===== src/rtl/sad_pkg.sv =====
// Shared constants and FSM state type for the SAD engine blocks.
package sad_pkg;

  localparam int SAD_DEPTH  = 16;
  localparam int SAD_DATA_W = 8;

  typedef enum logic [1:0] {
    FILL   = 2'd0,
    LAUNCH = 2'd1,
    SERVE  = 2'd2
  } sad_mem_state_t;

endpackage


===== src/rtl/sad_pix_ram.sv =====
// Pixel-pair register array: one synchronous write port, one combinational read port.
module sad_pix_ram
  import sad_pkg::*;
#(
  parameter int WIDTH  = 2 * SAD_DATA_W,
  parameter int DEPTH  = SAD_DEPTH,
  parameter int ADDR_W = $clog2(DEPTH)
) (
  input  logic              clk,
  input  logic              we,
  input  logic [ADDR_W-1:0] wr_addr,
  input  logic [WIDTH-1:0]  wr_data,
  input  logic [ADDR_W-1:0] rd_addr,
  output logic [WIDTH-1:0]  rd_data
);

  logic [WIDTH-1:0] mem [DEPTH];

  always_ff @(posedge clk) begin
    if (we) begin
      mem[wr_addr] <= wr_data;
    end
  end

  assign rd_data = mem[rd_addr];

endmodule


===== src/rtl/sad_ab_mem.sv =====
// Dual A/B pixel-block store: fills from the host, launches the SAD controller,
// then serves its zero-latency reads until the controller signals completion.
module sad_ab_mem
  import sad_pkg::*;
#(
  parameter int DATA_W = SAD_DATA_W,
  parameter int DEPTH  = SAD_DEPTH,
  parameter int ADDR_W = $clog2(DEPTH)
) (
  input  logic              clk,
  input  logic              rst,
  input  logic              wr_valid,
  output logic              wr_ready,
  input  logic [DATA_W-1:0] wr_a,
  input  logic [DATA_W-1:0] wr_b,
  output logic              go,
  input  logic              AB_rd,
  input  logic [ADDR_W-1:0] rd_idx,
  output logic [DATA_W-1:0] a_data,
  output logic [DATA_W-1:0] b_data,
  input  logic              sad_reg_ld,
  output logic              busy,
  output logic              seq_err,
  output logic [15:0]       frames
);

  localparam logic [ADDR_W:0] DEPTH_C = (ADDR_W + 1)'(DEPTH);
  localparam logic [ADDR_W:0] LAST_C  = (ADDR_W + 1)'(DEPTH - 1);

  sad_mem_state_t    state_reg, state_next;
  logic [ADDR_W:0]   fill_cnt_reg, fill_cnt_next;
  logic [ADDR_W:0]   rd_cnt_reg, rd_cnt_next;
  logic [ADDR_W:0]   rd_cnt_plus;
  logic [15:0]       frames_reg, frames_next;
  logic              go_reg, go_next;
  logic              seq_err_reg, seq_err_next;
  logic              wr_en;
  logic              rd_oob;
  logic              proto_err;
  logic [2*DATA_W-1:0] rd_word;

  assign wr_ready = (state_reg == FILL);
  assign wr_en    = wr_ready && wr_valid;
  assign rd_oob   = ({1'b0, rd_idx} >= DEPTH_C);

  // A read in the same cycle as completion counts toward the expected total.
  assign rd_cnt_plus = rd_cnt_reg + {{ADDR_W{1'b0}}, AB_rd};

  assign proto_err = (AB_rd && ((state_reg != SERVE) || rd_oob)) ||
                     (sad_reg_ld && ((state_reg != SERVE) || (rd_cnt_plus != DEPTH_C)));

  always_comb begin
    state_next    = state_reg;
    fill_cnt_next = fill_cnt_reg;
    rd_cnt_next   = rd_cnt_reg;
    frames_next   = frames_reg;
    go_next       = 1'b0;
    seq_err_next  = seq_err_reg | proto_err;
    case (state_reg)
      FILL: begin
        if (wr_valid) begin
          if (fill_cnt_reg == LAST_C) begin
            fill_cnt_next = '0;
            state_next    = LAUNCH;
            go_next       = 1'b1;
          end else begin
            fill_cnt_next = fill_cnt_reg + 1'b1;
          end
        end
      end
      LAUNCH: state_next = SERVE;
      SERVE: begin
        if (AB_rd) begin
          rd_cnt_next = rd_cnt_plus;
        end
        if (sad_reg_ld) begin
          frames_next = frames_reg + 16'd1;
          rd_cnt_next = '0;
          state_next  = FILL;
        end
      end
      default: state_next = FILL;
    endcase
  end

  always_ff @(posedge clk) begin
    if (rst) begin
      state_reg    <= FILL;
      fill_cnt_reg <= '0;
      rd_cnt_reg   <= '0;
      frames_reg   <= '0;
      go_reg       <= 1'b0;
      seq_err_reg  <= 1'b0;
    end else begin
      state_reg    <= state_next;
      fill_cnt_reg <= fill_cnt_next;
      rd_cnt_reg   <= rd_cnt_next;
      frames_reg   <= frames_next;
      go_reg       <= go_next;
      seq_err_reg  <= seq_err_next;
    end
  end

  sad_pix_ram #(
    .WIDTH  (2 * DATA_W),
    .DEPTH  (DEPTH),
    .ADDR_W (ADDR_W)
  ) u_ram (
    .clk     (clk),
    .we      (wr_en),
    .wr_addr (fill_cnt_reg[ADDR_W-1:0]),
    .wr_data ({wr_b, wr_a}),
    .rd_addr (rd_idx),
    .rd_data (rd_word)
  );

  assign a_data  = rd_oob ? '0 : rd_word[DATA_W-1:0];
  assign b_data  = rd_oob ? '0 : rd_word[2*DATA_W-1:DATA_W];
  assign go      = go_reg;
  assign busy    = (state_reg != FILL);
  assign seq_err = seq_err_reg;
  assign frames  = frames_reg;

endmodule


===== config.mk =====
export PLATFORM = ihp-sg13g2
export DESIGN_NAME = sad_ab_mem
export DESIGN_NICKNAME = d
export VERILOG_FILES = /design/src/rtl/sad_pkg.sv /design/src/rtl/sad_pix_ram.sv /design/src/rtl/sad_ab_mem.sv
export SDC_FILE = /design/constraint.sdc
export NUM_CORES = 1
export LEC_CHECK = 0
export ABC_AREA = 1
export BUFFER_PORTS_ARGS = -buffer_cell sg13g2_buf_1
export CAP_MARGIN = 0
export CORE_ASPECT_RATIO = 0.8
export CORE_MARGIN = 25
export CORE_UTILIZATION = 60
export CTS_CLUSTER_SIZE = 6
export DETAILED_ROUTE_END_ITERATION = 7
export GPL_TIMING_DRIVEN = 0
export PLACE_DENSITY = 0.89
export SETUP_SLACK_MARGIN = 0.15
export SLEW_MARGIN = 20
export SYNTH_ARGS = -nofsm -noshare
export SYNTH_HDL_FRONTEND = slang
export SYNTH_SLANG_ARGS = --single-unit

===== constraint.sdc =====
create_clock -name clk -period 2.4 [get_ports clk]
set_input_delay 0.12 -clock clk [delete_from_list [all_inputs] [get_ports clk]]
set_output_delay 0.12 -clock clk [all_outputs]
set_load 0.05 [all_outputs]

## Word level (Yosys, flattened, before mapping)

Memory sizes are Yosys's and may differ from the RTL's.
Cells that the tools add are included.

- Bits in registers: 30
- RAM bits: 256
- Input bits: 25
- Output and inout port bits: 36
- Word-level logic and storage cells: 44
- Memories kept: 1

- $add $sub $neg: 3
- Eq/ne operators: 8
- Multiplexer cells: 10
- Bitwise operators: 3
- Reductions and logical operators: 13

Memories:

| memory | depth | width | rd ports | clocked after Yosys merged registers in | wr ports | line | RTL |
|---|---|---|---|---|---|---|---|
| u_ram.mem | 16 | 16 | 1 | 0 | 1 | sad_pix_ram.sv:17 | `logic [WIDTH-1:0] mem [DEPTH];` |

Operators by type and width:

| operator | count |
|---|---|
| $add A16 B1 Y16 const B | 1 |
| $mux W5 | 3 |
| $mux W2 | 3 |
| $ne A2 B2 Y1 const B | 3 |
| $pmux W2 S3 | 1 |
| $reduce_and A2 Y1 | 3 |
| $add A5 B1 Y5 | 1 |
| $add A5 B1 Y5 const B | 1 |
| $eq A5 B4 Y1 const B | 1 |
| $ne A5 B5 Y1 const B | 1 |
| $reduce_bool A2 Y1 | 2 |
| $logic_and A1 B1 Y1 | 3 |
| $mux W1 | 3 |
| $reduce_and A3 Y1 | 1 |
| $reduce_or A3 Y1 | 1 |
| $eq A2 B1 Y1 const B | 1 |
| $eq A2 B2 Y1 const B | 1 |
| $logic_not A2 Y1 | 1 |
| $logic_or A1 B1 Y1 | 2 |
| $ne A2 B1 Y1 const B | 1 |
| $not A1 Y1 | 2 |
| $or A1 B1 Y1 | 1 |

## Longest topological paths before layout

- Depth after elaboration: 6
- Mapped depth: 11

## By module

A second synthesis with hierarchy kept.

- Cell total of the unflattened synthesis: 1678
- Area, all modules: 25791.7 µm²

Modules (own cells, without submodules):

| module | times used | cells each | area each (µm²) | sequential area each (µm²) |
|---|---|---|---|---|
| sad_pix_ram | 1 | 1516 | 23237.0 | 12541.1 |
| sad_ab_mem | 1 | 162 | 2554.7 | 1469.7 |

## Worst setup path before layout

No wires, ideal clock.

- Path kind: reg2reg
- From: reg state_reg[0]
- To: mem u_ram.mem[13][10] (netlist bit)
- Library setup time: 0.128 ns
- Data arrival time: 1.395 ns
- Required time: 2.272 ns
- Setup slack: 0.876 ns
- Cell stages (with the launch flop): 9
- Path buffers: 1
- Cells stage by stage: dfrbpq_1 -> nor2_1 -> nand2_1 -> inv_1 -> nand2_1 -> nor2_1 -> nand2_1 -> buf_2 -> o21ai_1

- Cells in the longest elaborated chain, start to end: 4

RTL lines:

| item | line | RTL |
|---|---|---|
| start, declared | sad_ab_mem.sv:30 | `sad_mem_state_t state_reg, state_next;` |
| start signal, assigned | sad_ab_mem.sv:95 | `state_reg <= state_next;` |
| $logic_not A2 Y1 | sad_ab_mem.sv:42 | `assign wr_ready = (state_reg == FILL);` |
| via wr_ready | sad_ab_mem.sv:13 | `output logic wr_ready,` |
| $logic_and A1 B1 Y1 | sad_ab_mem.sv:43 | `assign wr_en = wr_ready && wr_valid;` |
| $mux W1 | sad_pix_ram.sv:20 | `if (we) begin` |
| $mux W1 (not written as such) | sad_pix_ram.sv:21 | `mem[wr_addr] <= wr_data;` |
| end, declared | sad_pix_ram.sv:17 |  |

The timed path passes the listed nets, and every way through them passes these cells.

## Final worst setup path

- From: in rd_idx[0]
- To: out b_data[4]

- Cells in the longest elaborated chain, start to end: 1

RTL lines:

| item | line | RTL |
|---|---|---|
| start, declared | sad_ab_mem.sv:18 | `input logic [ADDR_W-1:0] rd_idx,` |
| $mem_v2 Z16 W16 | -- |  |
| end, declared | sad_ab_mem.sv:20 | `output logic [DATA_W-1:0] b_data,` |

Every way passes these cells.

==> implementation parameters <==
Parameter                              Value

Die
  Number of core rows ... 47
  Horizontal die dimension ... 275.8 um
  I/O pin count ... 61
  Floorplan die area ... 63610 um^2
  Starting density of the core ... 0.6118
  Core area ... 39990 um^2
  Vertical die dimension ... 230.6 um
  Well Taps ... 0

Route
  Wire length after detailed routing ... 62.78 mm
  Count of TritonRoute iterations in the first routing pass ... 5
  Total length of routed Metal3 wires ... 27.71 mm
  Vias per Instance ... 6.253
  Detailed router's first-iteration violation count ... 1233
  Final routed DRC violation total ... 0
  Count of nets left with antenna violations after detail routing ... 0
  WL Metal2 ... 27.92 mm
  Routed wire length on Metal4 ... 6.390 mm
  Total number of vias ... 13080
  Routed len/inst ... 30.01 um

Global route
  Global-route wire length before repair ... 93.22 mm
  Overall fraction of global-route tracks in use ... 0.1263
  Initial antenna violation count ... 0
  Via count of the first global-routing pass ... 12550
  Pin count of the biggest net entering global routing ... 9
  GRT Residual Overflow ... 0

Cells and area
  P&R area growth vs syn ... 23.32%
  Final antenna diode count ... 0
  Post-layout util ... 0.7545
  Final cell count without fillers ... 2092
  Layout net count ... 2118
  Fraction of final layout cells sized beyond drive strength 1 ... 0.03872
  Fillcell total ... 1677
  Flip-flop count of the largest register, all copies and words added ... 256

Synth
  Main synth FF type ... sg13g2_dfrbpq_1
  Number of library cell types mapped by synthesis ... 27
  Total standard cell area after synthesis ... 24470 um^2
  List of most frequent post-synthesis cells ... sg13g2_o21ai_1 (361), sg13g2_nand2_1 (305), sg13g2_dfrbpq_1 (286)
  Proportion of netlist area held by the largest area contributor ... 0.5726
  Cell taking the most area after synthesis ... sg13g2_dfrbpq_1
  Synthesized area divided by synthesized cell count ... 15.51 um^2
  Share of the yosys chip area belonging to registers ... 0.5726
  Yosys reg bits ... 286
  Warning count from the yosys run ... 1
  Synth top area cells ... sg13g2_dfrbpq_1 (57%), sg13g2_o21ai_1 (13%), sg13g2_nand2_1 (9.0%)
  Cells after synthesis ... 1578
  Count leader, synth ... sg13g2_o21ai_1

Placed design
  Buffers added on ports ... 55
  Gp weighted congestion ... 0.5066
  Cell count after placement ... 2034
  Setup WS pre-CTS ... 353.3 ps
  Half-perimeter wire length after detailed placement ... 48.14 mm

Timing
  Upper clock frequency limit ... 0.4788 GHz
  Worst hold slack across all endpoints ... 77.32 ps
  Number of hold violations in the final report ... 0
  Worst clock skew on the final layout ... 10.97 ps
  Unrepaired setup endpoints after global routing ... no
  Slew headroom ... 0.8201
  Worst-margin pin slew ... 451.0 ps
  Final max-slew violation count ... 0
  Final sum of negative setup slack ... 0 ps
  Final critical delay including setup and external delays ... 2088 ps
  Setup slack after layout ... 311.6 ps
  Number of setup violations in the final report ... 0
  Max-fanout violation count ... 0
  Share of the clock period used by the worst path after layout ... 0.8702

Clock network
  Num CTS Buffers ... 57
  Library cell used as clock root buffer ... sg13g2_buf_8
  Clock latency on the worst-skew pair ... 320 ps
  Number of hold buffers added after CTS ... 0
  Level count of the clock H-tree ... 3
  Max Root-Sink Buffers ... 3
  TritonCTS clock tree ... built
  Worst-path clk slew ... 20 ps
  Setup bufs post-CTS ... 0
  Number of gates resized after cts ... 0
  Number of clock sinks ... 286

Job
  Max-cap violations ... 0

Worst hold path
  Path class of the lowest-slack min-delay path ... in2reg

Pwr
  Clk network pwr share ... 0.375
  Largest vdd supply drop ... 6.829 mV
  Sequential fraction of design power ... 0.561
  Switching Share ... 0.1776
  Switching Power ... 2.219 mW
  Fraction of power consumed by combinational cells ... 0.063
  Total power density per cell area ... 414.0 nW/um^2
  Leakage ... 804.2 nW
  Internal portion of total power ... 10.27 mW

Worst setup path
  Largest delay share family, worst path ... buffers and inverters
  Worst EP required ... 2280 ps
  Delay of the slowest cell on the worst path ... 260 ps
  Endpoint arrival time on the critical path ... 1970 ps
  Classification of the worst setup path ... in2out
  Buffers & Inverters on Critical Path ... 7
  Critical path's most frequent cell ... sg13g2_buf_1
  Crit-path max FO ... 8
  Slowest cell on the critical path ... sg13g2_buf_1
  Kind of start point of the critical path ... primary input
  Capturing element type of the critical path ... output pin
  Crit-path cells ... buf_1, inv_1, buf_1, buf_1, buf_1, buf_1, nand3_1, nand3_1, nand3_1, nand2_1, buf_1

Run status
  Result of the run ... completed
cell type report:
cell class	instances	area [um^2]	share of cell area
sequential	286	14010	0.4643
clock inverter	1	7.258	0.0002405
inverter	139	762.0	0.02525
clock buffer	57	2390	0.07918
buffer	127	943.5	0.03127
tie	286	2076	0.06878
multi-input combinational	1025	8747	0.2899
timing repair buffer	171	1241	0.04113
layer usage:
layer | part of all wire | up-vias | track usage
Metal5 | 0.012 | - | 0.001935
Metal4 | 0.10 | 80 | 0.01612
Metal2 | 0.44 | 5914 | 0.2894
Metal3 | 0.44 | 893 | 0.2070
Metal1 | - | 6194 | -
final timing paths:
check / end / slack (ps) / start / depth (start not counted)
setup reg to reg: u_ram.mem[4][4]$_DFFE_PP_ / 540 / state_reg[0]$_SDFFE_PP0P_ / 7
hold reg to reg: state_reg[0]$_SDFFE_PP0P_ / 270 / fill_cnt_reg[4]$_SDFFE_PP0P_ / 1
setup / recovery: b_data[4] / 310 / rd_idx[0] / 11
hold / removal: rd_cnt_reg[0]$_SDFFE_PP0P_ / 80 / AB_rd / 3
layout by cell type (no fill, tap or decap), types with 3 or more instances in the layout:
cell type          n
sg13g2_a21oi_1   136
sg13g2_nand2b_1   21
sg13g2_buf_1     286
sg13g2_o21ai_1   361
sg13g2_tiehi     286
sg13g2_nor2_1     49
sg13g2_nor2_2      3
sg13g2_inv_1     138
sg13g2_nor3_1     21
sg13g2_nand3_1    97
sg13g2_buf_16     48
sg13g2_buf_2      12
sg13g2_a22oi_1     8
sg13g2_nor2b_1     6
sg13g2_nand2_1   305
sg13g2_dfrbpq_1  286
sg13g2_buf_8       9
logic make-up (layout without fill, tap and decap cells):
group,Yosys count,in the layout,share of synthesized area
xor gates and xnor gates,4,4,0.002373
buffers and inverters,266,495,0.06970
AOI/OAI and AO/OA,505,505,0.1878
other,1,286,0.0002966
DFF,286,286,0.5726
and+or+nand+nor,516,516,0.1673
per-stage QoR:
step	power, mW	instance area, um^2
2_1_floorplan	7.513	26540
3_3_place_gp	7.714	26940
3_5_place_dp	7.802	27780
4_1_cts	12.43	30180
5_1_grt	12.73	30180
6_report	12.49	30180
power groups by stage:
stage                     Clock, mW  Combinational (mW)  Sequential, mW
final                          4.69               0.790            7.01
after global routing           4.85               0.861            7.03
after CTS                      4.66               0.756            7.01
after detailed placement          0               0.744            7.06
after global placement            0               0.667            7.05
after floorplan                   0               0.491            7.02
worst reg2reg max path: cells and delay by family (launching register included):
kind            cells  stage delay [ps]
flops               1              200
buf+inv             2              400
compound gates      1              150
simple gates        4              970
No activity file was read; power rests on OpenSTA's default activity.
